### src/rtl/rx_symbol_framer.sv
// ---------------------------------------------------------------------------
// rx_symbol_framer
//
// Front end of the 16-QAM receive chain. Raw 4-bit I/Q symbols from the
// sampler are searched for a run of PRE_LEN preamble symbols (PRE_I, PRE_Q).
// Once the run is found, the next N accepted symbols are a payload frame.
// Each payload symbol is registered to the demodulator outputs together with
// its deinterleaver write address alpha = (k*STEP + OFFSET) mod N. After the
// last payload symbol the input is held off for GUARD cycles so the
// deinterleaver and decoder can drain, and then the preamble hunt resumes.
//
// Optional feature, macro FRAMER_TIMEOUT_EN:
//   defined   - a PAYLOAD idle-cycle counter aborts the frame after TIMEOUT
//               cycles without an accept, pulses sync_lost and returns to
//               the hunt without a guard interval and without counting the
//               frame.
//   undefined - no counter is built, PAYLOAD waits indefinitely and
//               sync_lost is constant 0.
//
// Handshake: a symbol is transferred on a rising edge of clk where
//   in_valid && in_ready. in_ready is a decode of the registered state only
//   (never of in_valid), so the source may hold or drop in_valid freely.
//   sym_valid is a one-cycle qualifier for i_out/q_out/alpha_out with no
//   back-pressure from the demodulator.
//
// Ports:
//   clk         in   rising-edge clock
//   rst         in   asynchronous active-high reset
//   in_valid    in   input symbol present
//   in_i        in   [3:0] raw I symbol
//   in_q        in   [3:0] raw Q symbol
//   in_ready    out  framer accepts a symbol this cycle (0 during guard)
//   i_out       out  [3:0] registered payload I symbol
//   q_out       out  [3:0] registered payload Q symbol
//   alpha_out   out  [7:0] deinterleaver address, log2(N) bits zero-extended
//   sym_valid   out  i_out/q_out/alpha_out valid this cycle
//   frame_start out  pulse with payload symbol 0
//   frame_end   out  pulse with payload symbol N-1
//   sync_lost   out  one-cycle pulse on a timeout abort
//   frame_cnt   out  [15:0] completed frames, wraps
//
// Debug: the internal enum signal 'state' carries the FSM state
//   (ST_HUNT / ST_PAYLOAD / ST_GUARD) for checkers bound into this module.
// ---------------------------------------------------------------------------
module rx_symbol_framer #(
  parameter int         N       = 128,
  parameter int         PRE_LEN = 4,
  parameter logic [3:0] PRE_I   = 4'h7,
  parameter logic [3:0] PRE_Q   = 4'h9,
  parameter int         STEP    = 5,
  parameter int         OFFSET  = 3,
  parameter int         GUARD   = 16,
  parameter int         TIMEOUT = 64
) (
  input  logic        clk,
  input  logic        rst,
  input  logic        in_valid,
  input  logic [3:0]  in_i,
  input  logic [3:0]  in_q,
  output logic        in_ready,
  output logic [3:0]  i_out,
  output logic [3:0]  q_out,
  output logic [7:0]  alpha_out,
  output logic        sym_valid,
  output logic        frame_start,
  output logic        frame_end,
  output logic        sync_lost,
  output logic [15:0] frame_cnt
);

  // ------------------------------------------------------------------------
  // Parameter sanity (elaboration time only)
  // ------------------------------------------------------------------------
  if (N < 2 || N > 256 || (N & (N - 1)) != 0) begin : g_bad_n
    $error("rx_symbol_framer: N must be a power of 2 in 2..256");
  end
  if (PRE_LEN < 1 || PRE_LEN > 15) begin : g_bad_pre_len
    $error("rx_symbol_framer: PRE_LEN must be in 1..15");
  end
  if ((STEP % 2) == 0) begin : g_bad_step
    $error("rx_symbol_framer: STEP must be odd");
  end
  if (OFFSET < 0 || OFFSET >= N) begin : g_bad_offset
    $error("rx_symbol_framer: OFFSET must be in 0..N-1");
  end
  if (GUARD < 1 || GUARD > 65536) begin : g_bad_guard
    $error("rx_symbol_framer: GUARD must be in 1..65536");
  end
  if (TIMEOUT < 1 || TIMEOUT > 65536) begin : g_bad_timeout
    $error("rx_symbol_framer: TIMEOUT must be in 1..65536");
  end

  // ------------------------------------------------------------------------
  // Constants
  // ------------------------------------------------------------------------
  localparam int AW = $clog2(N);

  // alpha is exactly log2(N) bits wide, so the natural wrap of an AW-bit
  // adder is the "mod N" of the address recurrence.
  localparam logic [AW-1:0] ALPHA0    = AW'(OFFSET);
  localparam logic [AW-1:0] STEP_W    = AW'(STEP);
  localparam logic [7:0]    K_LAST    = 8'(N - 1);
  localparam logic [3:0]    PCNT_LAST = 4'(PRE_LEN - 1);
  localparam logic [15:0]   GCNT_INIT = 16'(GUARD - 1);

  typedef enum logic [1:0] {
    ST_HUNT    = 2'd0,
    ST_PAYLOAD = 2'd1,
    ST_GUARD   = 2'd2
  } state_t;

  // ------------------------------------------------------------------------
  // Registered state and counters
  // ------------------------------------------------------------------------
  state_t        state;
  state_t        state_n;
  logic [3:0]    pcnt;      // consecutive preamble symbols seen in HUNT
  logic [3:0]    pcnt_n;
  logic [7:0]    k;         // payload symbol index within the frame
  logic [7:0]    k_n;
  logic [AW-1:0] alpha;     // address for the next payload symbol
  logic [AW-1:0] alpha_n;
  logic [15:0]   gcnt;      // guard cycles still to run, minus one
  logic [15:0]   gcnt_n;

  logic accept;
  logic pre_match;
  logic timeout_hit;

  // Registered-output next values
  logic        sym_valid_n;
  logic        frame_start_n;
  logic        frame_end_n;
  logic        sync_lost_n;
  logic [3:0]  i_out_n;
  logic [3:0]  q_out_n;
  logic [7:0]  alpha_out_n;
  logic [15:0] frame_cnt_n;

  assign accept    = in_valid && in_ready;
  assign pre_match = (in_i == PRE_I) && (in_q == PRE_Q);

  // ------------------------------------------------------------------------
  // PAYLOAD idle-cycle watchdog
  // ------------------------------------------------------------------------
`ifdef FRAMER_TIMEOUT_EN
  localparam logic [15:0] TCNT_LAST = 16'(TIMEOUT - 1);

  logic [15:0] tcnt;        // idle cycles since the last PAYLOAD accept
  logic [15:0] tcnt_n;

  // The abort fires on the TIMEOUT-th consecutive idle edge in PAYLOAD;
  // because it needs !accept it can never coincide with the frame_end
  // accept, so sync_lost and frame_end are mutually exclusive.
  assign timeout_hit = (state == ST_PAYLOAD) && !accept && (tcnt == TCNT_LAST);

  always_comb begin
    tcnt_n = 16'd0;
    if (state == ST_PAYLOAD && !accept && !timeout_hit) begin
      tcnt_n = tcnt + 16'd1;
    end
  end

  always_ff @(posedge clk or posedge rst) begin
    if (rst) begin
      tcnt <= 16'd0;
    end else begin
      tcnt <= tcnt_n;
    end
  end
`else
  assign timeout_hit = 1'b0;
`endif

  // ------------------------------------------------------------------------
  // FSM process 1: state register (plus the counters it owns)
  // ------------------------------------------------------------------------
  always_ff @(posedge clk or posedge rst) begin
    if (rst) begin
      state <= ST_HUNT;
      pcnt  <= 4'd0;
      k     <= 8'd0;
      alpha <= ALPHA0;
      gcnt  <= 16'd0;
    end else begin
      state <= state_n;
      pcnt  <= pcnt_n;
      k     <= k_n;
      alpha <= alpha_n;
      gcnt  <= gcnt_n;
    end
  end

  // ------------------------------------------------------------------------
  // FSM process 2: next state and counter updates
  // ------------------------------------------------------------------------
  always_comb begin
    state_n = state;
    pcnt_n  = pcnt;
    k_n     = k;
    alpha_n = alpha;
    gcnt_n  = gcnt;

    unique case (state)
      ST_HUNT: begin
        // Idle cycles leave pcnt alone; any non-matching symbol restarts.
        if (accept) begin
          if (!pre_match) begin
            pcnt_n = 4'd0;
          end else if (pcnt == PCNT_LAST) begin
            state_n = ST_PAYLOAD;
            pcnt_n  = 4'd0;
            k_n     = 8'd0;
            alpha_n = ALPHA0;
          end else begin
            pcnt_n = pcnt + 4'd1;
          end
        end
      end

      ST_PAYLOAD: begin
        if (accept) begin
          k_n     = k + 8'd1;
          alpha_n = alpha + STEP_W;
          if (k == K_LAST) begin
            state_n = ST_GUARD;
            gcnt_n  = GCNT_INIT;
            k_n     = 8'd0;
            alpha_n = ALPHA0;
          end
        end else if (timeout_hit) begin
          state_n = ST_HUNT;
          pcnt_n  = 4'd0;
          k_n     = 8'd0;
          alpha_n = ALPHA0;
        end
      end

      ST_GUARD: begin
        // GUARD-1 down to 0 inclusive gives exactly GUARD cycles here.
        if (gcnt == 16'd0) begin
          state_n = ST_HUNT;
          pcnt_n  = 4'd0;
        end else begin
          gcnt_n = gcnt - 16'd1;
        end
      end

      default: begin
        state_n = ST_HUNT;
        pcnt_n  = 4'd0;
      end
    endcase
  end

  // ------------------------------------------------------------------------
  // FSM process 3: outputs (in_ready decode and next registered outputs)
  // ------------------------------------------------------------------------
  always_comb begin
    in_ready      = (state != ST_GUARD);

    sym_valid_n   = 1'b0;
    frame_start_n = 1'b0;
    frame_end_n   = 1'b0;
    sync_lost_n   = timeout_hit;
    i_out_n       = i_out;
    q_out_n       = q_out;
    alpha_out_n   = alpha_out;
    frame_cnt_n   = frame_cnt;

    // in_ready is 1 in PAYLOAD, so accept here is simply in_valid.
    if (state == ST_PAYLOAD && accept) begin
      sym_valid_n   = 1'b1;
      frame_start_n = (k == 8'd0);
      frame_end_n   = (k == K_LAST);
      i_out_n       = in_i;
      q_out_n       = in_q;
      alpha_out_n   = 8'(alpha);
      if (k == K_LAST) begin
        frame_cnt_n = frame_cnt + 16'd1;
      end
    end
  end

  // ------------------------------------------------------------------------
  // Output registers
  // ------------------------------------------------------------------------
  always_ff @(posedge clk or posedge rst) begin
    if (rst) begin
      sym_valid   <= 1'b0;
      frame_start <= 1'b0;
      frame_end   <= 1'b0;
      i_out       <= 4'd0;
      q_out       <= 4'd0;
      alpha_out   <= 8'd0;
      frame_cnt   <= 16'd0;
    end else begin
      sym_valid   <= sym_valid_n;
      frame_start <= frame_start_n;
      frame_end   <= frame_end_n;
      i_out       <= i_out_n;
      q_out       <= q_out_n;
      alpha_out   <= alpha_out_n;
      frame_cnt   <= frame_cnt_n;
    end
  end

`ifdef FRAMER_TIMEOUT_EN
  always_ff @(posedge clk or posedge rst) begin
    if (rst) begin
      sync_lost <= 1'b0;
    end else begin
      sync_lost <= sync_lost_n;
    end
  end
`else
  // Without the watchdog timeout_hit is constant 0; keep the net tied off.
  logic unused_sync;
  assign unused_sync = sync_lost_n;
  assign sync_lost   = unused_sync;
`endif

endmodule

### config.mk
export PLATFORM = ihp-sg13g2
export DESIGN_NAME = rx_symbol_framer
export DESIGN_NICKNAME = d
export VERILOG_FILES = /design/src/rtl/rx_symbol_framer.sv
export SDC_FILE = /design/constraint.sdc
export NUM_CORES = 1
export LEC_CHECK = 0
export ABC_AREA = 1
export BUFFER_PORTS_ARGS = -buffer_cell sg13g2_buf_2
export CAP_MARGIN = 20
export CORE_ASPECT_RATIO = 1.1
export CORE_UTILIZATION = 42
export DETAILED_ROUTE_END_ITERATION = 10
export PLACE_DENSITY = 0.65
export SLEW_MARGIN = 40
export SYNTH_ARGS = -nofsm -noshare
export SYNTH_HDL_FRONTEND = slang
export SYNTH_SLANG_ARGS = --single-unit
export TNS_END_PERCENT = 20
### constraint.sdc
create_clock -name clk -period 1.57 [get_ports clk]
set_clock_uncertainty 0.15 [all_clocks]
set_input_delay 0.0785 -clock clk [delete_from_list [all_inputs] [get_ports clk]]
set_output_delay 0.0785 -clock clk [all_outputs]
set_load 0.1 [all_outputs]
==> results.sh, run 1 <==
export IMPL_outcome="complete, but fails checks"
export IMPL_failed_checks="max-fanout violations"
export IMPL_path_clk_slew_ns=0.03
export IMPL_period_share_pct=97.5
export IMPL_path_buf_inv=0
export IMPL_cp_slowest_cell="dfrbpq_2"
export IMPL_synthDistinctLibCells=26
export IMPL_arrival_ns=1.60
export IMPL_nWellTaps=0
export IMPL_drive_gt1_share_pct=20.4
export IMPL_p_int_mw=3.25
export IMPL_root_buffer="buf_4"
export IMPL_yosysWarnings=1
export IMPL_hold_class="input pin to async pin"
export IMPL_yosysTopAreaCell="dfrbpq_1"
export IMPL_drtIter0Drc=117
export IMPL_cp_top_family="simple AND/OR/NAND/NOR gates"
export IMPL_routedWlPerCell_um=20.2
export IMPL_p_leak_nw=460
export IMPL_seqPwrFrac_pct=62.3
export IMPL_antenna_found_initial=0
export IMPL_dp_hpwl_um=7610
export IMPL_die_y_um=161
export IMPL_core_mm2=0.0143
export IMPL_worstSetupPathType="flop to flop"
export IMPL_setup_viol=0
export IMPL_finalNetCount=514
export IMPL_worst_slew_pin_slew_ns=0.260
export IMPL_fmax_ghz=0.653
export IMPL_cp_cell_sequence="nand2_2 -> nor2_2 -> nand2_2 -> nor2_2 -> nand2_2 -> nor2_2 -> nand2_2 -> nor2_2 -> nand2_2 -> nor3_2 -> nand2_2 -> nor2b_2 -> nand2_1 -> nand2_1 -> nand2_1"
export IMPL_drtPass1Iterations=4
export IMPL_yosysSeqAreaShare_pct=57.0
export IMPL_drv_cap=0
export IMPL_num_io_pins=48
export IMPL_ys_ff_latch=71
export IMPL_switching_share_pct=16.5
export IMPL_stdcell_count=510
export IMPL_rsz0062_at_grt="yes"
export IMPL_final_util_pct=53.1
export IMPL_clock_sinks=71
export IMPL_drc=0
export IMPL_p_switching_mw=0.643
export IMPL_netlist_instances=379
export IMPL_powerDensity_mw_per_mm2=514
export IMPL_required_ns=1.64
export IMPL_grt_pass1_wl_um=16700
export IMPL_max_stage_delay_ns=0.19
export IMPL_cp_end_kind="flop"
export IMPL_cp_max_fo=3
export IMPL_vias=2759
export IMPL_io_buffers=45
export IMPL_drv_fanout=1
export IMPL_slew_violations=0
export IMPL_critPathMostFrequentCell="nand2_2"
export IMPL_grt_ovfl_total=0
export IMPL_cts_made_buffers=17
export IMPL_cts_path_max_buffers=2
export IMPL_irDropWorstVdd_uv=7490
export IMPL_maxSlewHeadroom_pct=89.6
export IMPL_wl_um=10300
export IMPL_hold_viol=0
export IMPL_grt_pass1_vias=2844
export IMPL_synthTopCellsByArea="dfrbpq_1 57%, nand2_1 8.2%, a21oi_1 5.1%, nor2_1 4.9%, inv_1 4.6%"
export IMPL_synth_top_area_share_pct=57.0
export IMPL_critPathLaunchType="flop"
export IMPL_synth_area_mm2=0.00610
export IMPL_rows=33
export IMPL_grt_max_degree=17
export IMPL_htree_levels=4
export IMPL_clock_latency_ns=0.33
export IMPL_fp_dieW_um=150
export IMPL_finalSetupTns_ns=0
export IMPL_clkPwrFrac_pct=32.7
export IMPL_initial_utilization_pct=42.8
export IMPL_power_frac_comb_pct=5.0
export IMPL_tritoncts="done"
export IMPL_diodes=0
export IMPL_power_mw=3.89
export IMPL_grt_util_all_layers_pct=5.99
export IMPL_synth_area_per_cell_um2=16.1
export IMPL_ant_nets=0
export IMPL_area_growth_pct=24.2
export IMPL_place_inst=467
export IMPL_gp_congestion=0.451
export IMPL_fp_dieArea_mm2=0.0242
export IMPL_vias_per_cell=5.41
export IMPL_fin_crit_ns=1.53
==> cell type report <==
class	count	area (µm²)
multi-input cells	247	2320
clock buffers	17	392
clock inverters	9	49.0
tie cells	2	14.5
inverters	51	288
flip-flops and latches	71	3490
repair buffers	113	1030
fillers	808	6680
==> worst min-delay path: stages <==
cell and delay, ns:
buf_2 0.06, inv_2 0.04, buf_1 0.18
==> logic make-up (layout without fill, tap and decap cells) <==
kind of cell	Yosys count	after routing	share of synthesized area, %
AND/OR/NAND/NOR	180	180	24.5
AO/OA/AOI/OAI	43	43	6.43
flip-flops	71	71	57.0
XOR/XNOR	16	16	3.81
multiplexers	8	8	2.38
buffers and inverters	60	190	5.77
other	1	2	0.119
==> power by group through the flow <==
stage	clock [mW]	combinational, mW	sequential (mW)
after global placement	0	0.177	2.44
after CTS	1.30	0.194	2.42
final	1.27	0.195	2.42
after floorplan	0	0.0566	2.52
after global routing	1.39	0.208	2.43
after detailed placement	0	0.179	2.44
==> repair_timing <==
| action | CTS | global route |
|---|---|---|
| hold buffers | 9 | 0 |
| pin swaps | 0 | 5 |
| setup endpoints to repair | 25 | 39 |
| gates resized for setup | 2 | 21 |
| hold endpoints to repair | 10 | 0 |
| setup buffers | 1 | 7 |
==> layout by cell type, fill, tap and decap left out, types with 5 or more instances in the layout <==
cell,instances
o21ai_1,8
inv_1,54
buf_8,17
nor3_1,6
inv_2,6
mux2_1,8
a21oi_1,34
dfrbpq_1,67
nor2_2,7
xor2_1,5
nor2b_1,7
buf_2,49
nand4_1,8
buf_1,51
xnor2_1,11
nand2_1,61
nand2b_1,5
dlygate4sd3_1,9
nand3_1,29
nand2_2,11
nor2_1,37
==> stage by stage <==
stage / area [µm²] / hold slack [ns] / worst slack (ns)
final: 7570 / 0.0246 / 0.0396
after global routing: 7570 / 0.0333 / -0.108
after CTS: 7450 / 0.0189 / -0.0559
after floorplan: 6110 / 0.0409 / -0.163
after detailed placement: 6850 / 0.113 / -0.0342
after global placement: 6850 / 0.116 / -0.00706
==> final timing paths <==
path | slack, ns | start | endpoint | cells past startpoint
worst max-delay path | 0.04 | k[1] | frame_cnt[15] | 15
worst min-delay path | 0.02 | rst | gcnt[11] | 3
worst max register to register | 0.04 | k[1] | frame_cnt[15] | 15
worst min register to register | 0.14 | frame_cnt[3] | frame_cnt[3] | 1
max in group asynchronous | 0.94 | rst | gcnt[2] | 4
min in group clk | 0.14 | frame_cnt[3] | frame_cnt[3] | 1
==> per-layer routing <==
layer / track usage, % / routed length [µm] / vias up
Metal1: - / - / 1531
Metal2: 15.4 / 5990 / 1199
Metal3: 9.15 / 4190 / 29
Metal4: 0 / 128 / 0
Metal5: 0 / 0 / -
==> cell usage after synthesis (all sizes together) <==
library cell and number:
tielo 1, xnor2 11, nor3 10, dfrbpq 71, nor2 44, nand2 72
and2 1, xor2 5, a22oi 1, nand4 8, nor4 1, mux2 8
a21oi 34, buf 9, nor2b 9, o21ai 8, and4 1, nand3 29
inv 51, nand2b 5
==> state kept, by name, summed over array words and instances (netlist names) <==
| signal | flops |
|---|---|
| frame_cnt | 16 |
| gcnt | 16 |
| k | 8 |
| alpha | 7 |
| alpha_out | 7 |
| i_out | 4 |
| pcnt | 4 |
| q_out | 4 |
| state | 2 |
| frame_end | 1 |
| frame_start | 1 |
| sym_valid | 1 |
Note: power is estimated with default switching activity, not from simulation.
==> inputs of run 2 (changes only) <==
--- a/config.mk
+++ b/config.mk
@@ -11,7 +11,6 @@
 export CORE_ASPECT_RATIO = 1.1
 export CORE_UTILIZATION = 42
 export DETAILED_ROUTE_END_ITERATION = 10
-export PLACE_DENSITY = 0.65
 export SLEW_MARGIN = 40
 export SYNTH_ARGS = -nofsm -noshare
 export SYNTH_HDL_FRONTEND = slang
==> constraint.sdc (replaced) <==
create_clock -name clk -period 1.45 [get_ports clk]
set_clock_uncertainty 0.15 [all_clocks]
set_input_delay 0.29 -clock clk [delete_from_list [all_inputs] [get_ports clk]]
set_output_delay 0.29 -clock clk [all_outputs]
set_load 0.1 [all_outputs]
==> run 2 against run 1 <==
The run ends with max-fanout violations, negative setup slack unresolved. Sequential power increased by 8.7%. Via count is 2.6% higher. Combinational power rose by 6%. Setup slack worse by 0.11 ns. Sequential share of layout area shrank 1.3 points. Non-clock buffer count increased by 27. Clock power is 9% higher. Largest cell class unchanged.
==> results.sh, run 2 (same netlist as run 1, synthesis figures left out) <==
export IMPL_drtIter0Drc=136
export IMPL_htree_levels=4
export IMPL_core_mm2=0.0143
export IMPL_worstSetupPathType="flop to flop"
export IMPL_arrival_ns=1.59
export IMPL_cp_end_kind="flop"
export IMPL_dp_slack_ns=-0.166
export IMPL_grt_pass1_vias=3033
export IMPL_gp_congestion=0.451
export IMPL_rows=33
export IMPL_cts_made_buffers=17
export IMPL_drc=0
export IMPL_hold_viol=0
export IMPL_finalNetCount=541
export IMPL_r2r_end="frame_cnt[15]"
export IMPL_p_leak_nw=441
export IMPL_fp_dieW_um=150
export IMPL_clock_latency_ns=0.33
export IMPL_worst_slew_pin_slew_ns=0.248
export IMPL_layout_common_cells="76 x buf_1, 68 x dfrbpq_1, 59 x nand2_1"
export IMPL_antenna_found_initial=0
export IMPL_grt_ovfl_total=0
export IMPL_root_buffer="buf_4"
export IMPL_irDropWorstVdd_uv=6850
export IMPL_slew_violations=0
export IMPL_initial_utilization_pct=42.8
export IMPL_hold_class="input pin to flop"
export IMPL_area_growth_pct=27.6
export IMPL_hold_depth=4
export IMPL_setup_ws_ns=-0.0698
export IMPL_grt_pass1_wl_um=17300
export IMPL_period_share_pct=105
export IMPL_min_delay_start="in_q[1]"
export IMPL_ant_nets=0
export IMPL_path_clk_slew_ns=0.03
export IMPL_r2r_slack_ns=-0.07
export IMPL_cp_max_fo=3
export IMPL_rr_startpoint="k[1]"
export IMPL_outcome="complete, but fails checks"
export IMPL_diodes=0
export IMPL_wl_um=10600
export IMPL_drive_gt1_share_pct=23.1
export IMPL_num_io_pins=48
export IMPL_vias_per_cell=5.27
export IMPL_vias=2831
export IMPL_drv_fanout=1
export IMPL_fmax_ghz=0.658
export IMPL_wl_metal4_um=118
export IMPL_dp_hpwl_um=8170
export IMPL_dpl_cell_area_mm2=0.00713
export IMPL_dr_wl_metal3_um=4470
export IMPL_ctsHoldBuffers=0
export IMPL_rsz0062_at_grt="yes"
export IMPL_final_common_cell="buf_1"
export IMPL_io_buffers=45
export IMPL_drv_cap=0
export IMPL_required_ns=1.52
export IMPL_top_regs="frame_cnt x16, gcnt x16, k x8"
export IMPL_maxSlewHeadroom_pct=90.1
export IMPL_final_area_mm2=0.00778
export IMPL_setup_viol=23
export IMPL_critPathLaunchType="flop"
export IMPL_powerDensity_mw_per_mm2=541
export IMPL_cts_path_max_buffers=2
export IMPL_clock_sinks=71
export IMPL_die_y_um=161
export IMPL_grt_util_all_layers_pct=6.09
export IMPL_hold_end="q_out[1]"
export IMPL_fin_crit_ns=1.52
export IMPL_grt_max_degree=17
export IMPL_power_mw=4.21
export IMPL_metal2_length_um=6040
export IMPL_tritoncts="done"
export IMPL_fp_dieArea_mm2=0.0242
export IMPL_reg2reg_depth=15
export IMPL_failed_checks="max-fanout violations, negative setup slack"
export IMPL_nWellTaps=0
export IMPL_routedWlPerCell_um=19.8
export IMPL_drtPass1Iterations=4
run 2: cell types whose count changed in the layout (fill, tap and decap cells not counted), sizes merged:
cell | previous run | this run
dlygate4sd3 | 9 | 0
buf | 121 | 157
run 2: layer usage:
metal / track usage [%] / vias to the layer above / share of wire, %
Metal1: - / 1584 / -
Metal2: 15.2 / 1211 / 57
Metal3: 9.71 / 36 / 42
Metal4: 0 / 0 / 1.1
Metal5: 0 / - / 0
run 2: how the worst max path moves through the flow:
| stage | from | to | slack, ns | depth (start not counted) |
|---|---|---|---|---|
| finish | k[1] | frame_cnt[15] | -0.07 | 15 |
| global route | gcnt[0] | gcnt[4] | -0.21 | 11 |
| CTS | k[1] | frame_cnt[15] | -0.08 | 15 |
| detailed placement | k[1] | frame_cnt[15] | -0.17 | 15 |
| global placement | in_i[3] | alpha[4] | -0.10 | 10 |
| floorplan | frame_cnt[5] | frame_cnt[15] | -0.32 | 11 |
run 2: repair_timing:
| action | 4_1_cts | 5_1_grt |
|---|---|---|
| gates resized for setup | 17 | 27 |
| endpoints found under the setup margin | 38 | 48 |
| setup buffers | 6 | 3 |
| pin swaps | 6 | 5 |
| gates cloned | 0 | 0 |
run 2: cell type report:
type	instances	area (µm²)
flip-flops and latches	71	3480
multi-input cells	247	2350
repair buffers	140	1200
clock inverters	9	49.0
fillers	838	6470
tie cells	2	14.5
inverters	51	294
clock buffers	17	392
run 2: critical path: stages (launching register included):
cell and delay, ns:
dfrbpq_2 0.19, nand2_2 0.06, nor2_2 0.07, nand2_2 0.06, nor2_2 0.08, nand2_2 0.07, nor2_2 0.08, nand2_2 0.06
nor2_2 0.12, nand2_2 0.08, nor3_2 0.11, nand2_2 0.07, nor2b_2 0.08, nand2_1 0.06, nand2_1 0.04, nand2_1 0.04
run 2: power breakdown:
part           internal [mW]  switching, mW
registers               2.61         0.0130
clock network          0.849          0.530
logic                 0.0552          0.152
run 2: stage by stage:
| step | std cells | util [%] | hold slack, ns | TNS, ns |
|---|---|---|---|---|
| global placement | 501 | 50.0 | 0.125 | -2.14 |
| floorplan | 380 | - | 0.111 | -4.15 |
| global route | 537 | 54.6 | 0.0352 | -5.04 |
| CTS | 534 | 53.9 | 0.0435 | -0.695 |
| detailed placement | 502 | 50.1 | 0.132 | -4.24 |
| finish | 537 | 54.6 | 0.0522 | -0.744 |
==> inputs of run 3 (changes only) <==
==> constraint.sdc (replaced) <==
create_clock -name clk -period 1.45 [get_ports clk]
set_clock_uncertainty 0.15 [all_clocks]
set_input_delay 0 -clock clk [delete_from_list [all_inputs] [get_ports clk]]
set_output_delay 0 -clock clk [all_outputs]
set_load 0.1 [all_outputs]
==> run 3 against run 2 <==
The flow still finishes with violations (max-fanout violations, negative setup slack). Register-to-register slack lost 0.05 ns. Die area did not move. Final cell count shrank 0.93%. Critical path depth down 1. Setup slack lost 0.052 ns. Non-clock buffer count fell by 5. Fmax fell by 3.3%. Wire length is 1.6% lower. Power about the same. Combinational power is 3% higher. Largest cell class unchanged.
==> results.sh, run 3 (same netlist as run 1, synthesis figures left out) <==
export IMPL_outcome="complete, but fails checks"
export IMPL_failed_checks="max-fanout violations, negative setup slack"
export IMPL_top_regs="frame_cnt x16, gcnt x16, k x8"
export IMPL_hold_viol=0
export IMPL_grt_pass1_wl_um=17300
export IMPL_tritoncts="done"
export IMPL_cts_path_max_buffers=2
export IMPL_drv_fanout=1
export IMPL_dpl_cell_area_mm2=0.00697
export IMPL_period_share_pct=108
export IMPL_setup_ws_ns=-0.122
export IMPL_final_seq_area_mm2=0.00348
export IMPL_irDropWorstVdd_uv=10300
export IMPL_required_ns=1.51
export IMPL_path_clk_slew_ns=0.03
export IMPL_cp_max_fo=3
export IMPL_grt_pass1_vias=2990
export IMPL_fp_dieW_um=150
export IMPL_fmax_ghz=0.636
export IMPL_critPathLaunchType="flop"
export IMPL_diodes=0
export IMPL_gp_congestion=0.450
export IMPL_reg2reg_depth=14
export IMPL_arrival_ns=1.64
export IMPL_cts_made_buffers=17
export IMPL_cp_end_kind="flop"
export IMPL_worstSetupPathType="flop to flop"
export IMPL_core_mm2=0.0143
export IMPL_ant_nets=0
export IMPL_p_leak_nw=448
export IMPL_dp_slack_ns=-0.143
export IMPL_slew_violations=0
export IMPL_grt_ovfl_total=0
export IMPL_layout_common_cells="69 x dfrbpq_1, 62 x buf_1, 55 x inv_1, 55 x nand2_1, 54 x buf_2"
export IMPL_drive_gt1_share_pct=22.2
export IMPL_drtPass1Iterations=4
export IMPL_finalNetCount=536
export IMPL_grt_util_all_layers_pct=6.16
export IMPL_fin_crit_ns=1.57
export IMPL_htree_levels=4
export IMPL_startpoint="k[0]"
export IMPL_setup_viol=29
export IMPL_hold_depth=4
export IMPL_routedWlPerCell_um=19.7
export IMPL_hold_class="input pin to flop"
export IMPL_num_io_pins=48
export IMPL_holdWs_ns=0.0865
export IMPL_area_growth_pct=28.9
export IMPL_root_buffer="buf_4"
export IMPL_initial_utilization_pct=42.8
export IMPL_die_y_um=161
export IMPL_min_delay_start="in_q[1]"
export IMPL_final_common_cell="dfrbpq_1"
export IMPL_worst_slew_pin_slew_ns=0.230
export IMPL_multi_input_area_mm2=0.00236
export IMPL_n_fill_cell=786
export IMPL_io_buffers=45
export IMPL_rsz0062_at_grt="yes"
export IMPL_drtIter0Drc=141
export IMPL_clock_sinks=71
export IMPL_clock_latency_ns=0.33
export IMPL_vias_per_cell=5.35
export IMPL_powerDensity_mw_per_mm2=536
export IMPL_maxSlewHeadroom_pct=90.8
export IMPL_grt_max_degree=17
export IMPL_final_area_mm2=0.00786
export IMPL_fp_dieArea_mm2=0.0242
export IMPL_drv_cap=0
export IMPL_rr_startpoint="k[0]"
export IMPL_nWellTaps=0
export IMPL_vias=2845
export IMPL_drc=0
export IMPL_rows=33
export IMPL_finalSetupTns_ns=-2.34
export IMPL_wl_um=10500
export IMPL_antenna_found_initial=0
export IMPL_dp_hpwl_um=7710
run 3: metrics by stage:
| stage | cells | total power, mW | util, % |
|---|---|---|---|
| finish | 532 | 4.21 | 55.2 |
| global route | 532 | 4.35 | 55.2 |
| CTS | 528 | 4.24 | 54.2 |
| detailed placement | 485 | 2.84 | 48.9 |
| global placement | 485 | 2.84 | 48.9 |
| floorplan | 380 | 2.79 | - |
run 3: path summary, 6_finish.rpt:
path                       slack (ns)      endpoint
min in group asynchronous        0.17  frame_cnt[9]
hold / removal                   0.09      q_out[1]
max in group asynchronous        0.52       gcnt[5]
hold reg to reg                  0.14  alpha_out[0]
setup reg to reg                -0.12  frame_cnt[3]
setup / recovery                -0.12  frame_cnt[3]
run 3: repair_timing:
item | CTS | global route
pin swaps | 5 | 11
endpoints found under the setup margin | 38 | 51
hold endpoints to repair | 31 | 0
setup buffers | 3 | 4
gates resized for setup | 14 | 25
hold buffers | 14 | 0
cloned | 0 | 0
run 3: critical path, cell delays in order, from the launching register on:
cell,delay (ns)
dfrbpq_2,0.19
nand2_2,0.06
nor2_2,0.08
nand2_2,0.06
nor2_2,0.08
nand2_2,0.06
nor2_2,0.08
nand2_2,0.07
nor2_2,0.12
buf_1,0.11
inv_2,0.04
buf_2,0.08
nor2b_2,0.06
nand3_1,0.10
xnor2_1,0.11
run 3: layout make-up:
cell class	instances	area share [%]
Tie cell	2	0.185
Timing Repair Buffer	135	16.1
Clock inverter	9	0.623
Multi-Input combinational cell	247	30.1
Inverter	51	3.69
Sequential cell	71	44.3
Clock buffer	17	4.99
run 3: per-layer routing:
| metal | GRT usage (%) | part of all wire [%] | wire, µm | vias to the layer above |
|---|---|---|---|---|
| Metal5 | 0 | 0 | 0 | - |
| Metal4 | 0 | 1.4 | 146 | 0 |
| Metal3 | 9.59 | 42 | 4370 | 36 |
| Metal2 | 15.6 | 57 | 5940 | 1240 |
| Metal1 | - | - | - | 1569 |
run 3: report_power, final:
group / switching, mW / internal (mW) / total, mW
Sequential: 0.0134 / 2.61 / 2.62
Combinational: 0.152 / 0.0609 / 0.213
Clock: 0.528 / 0.849 / 1.38
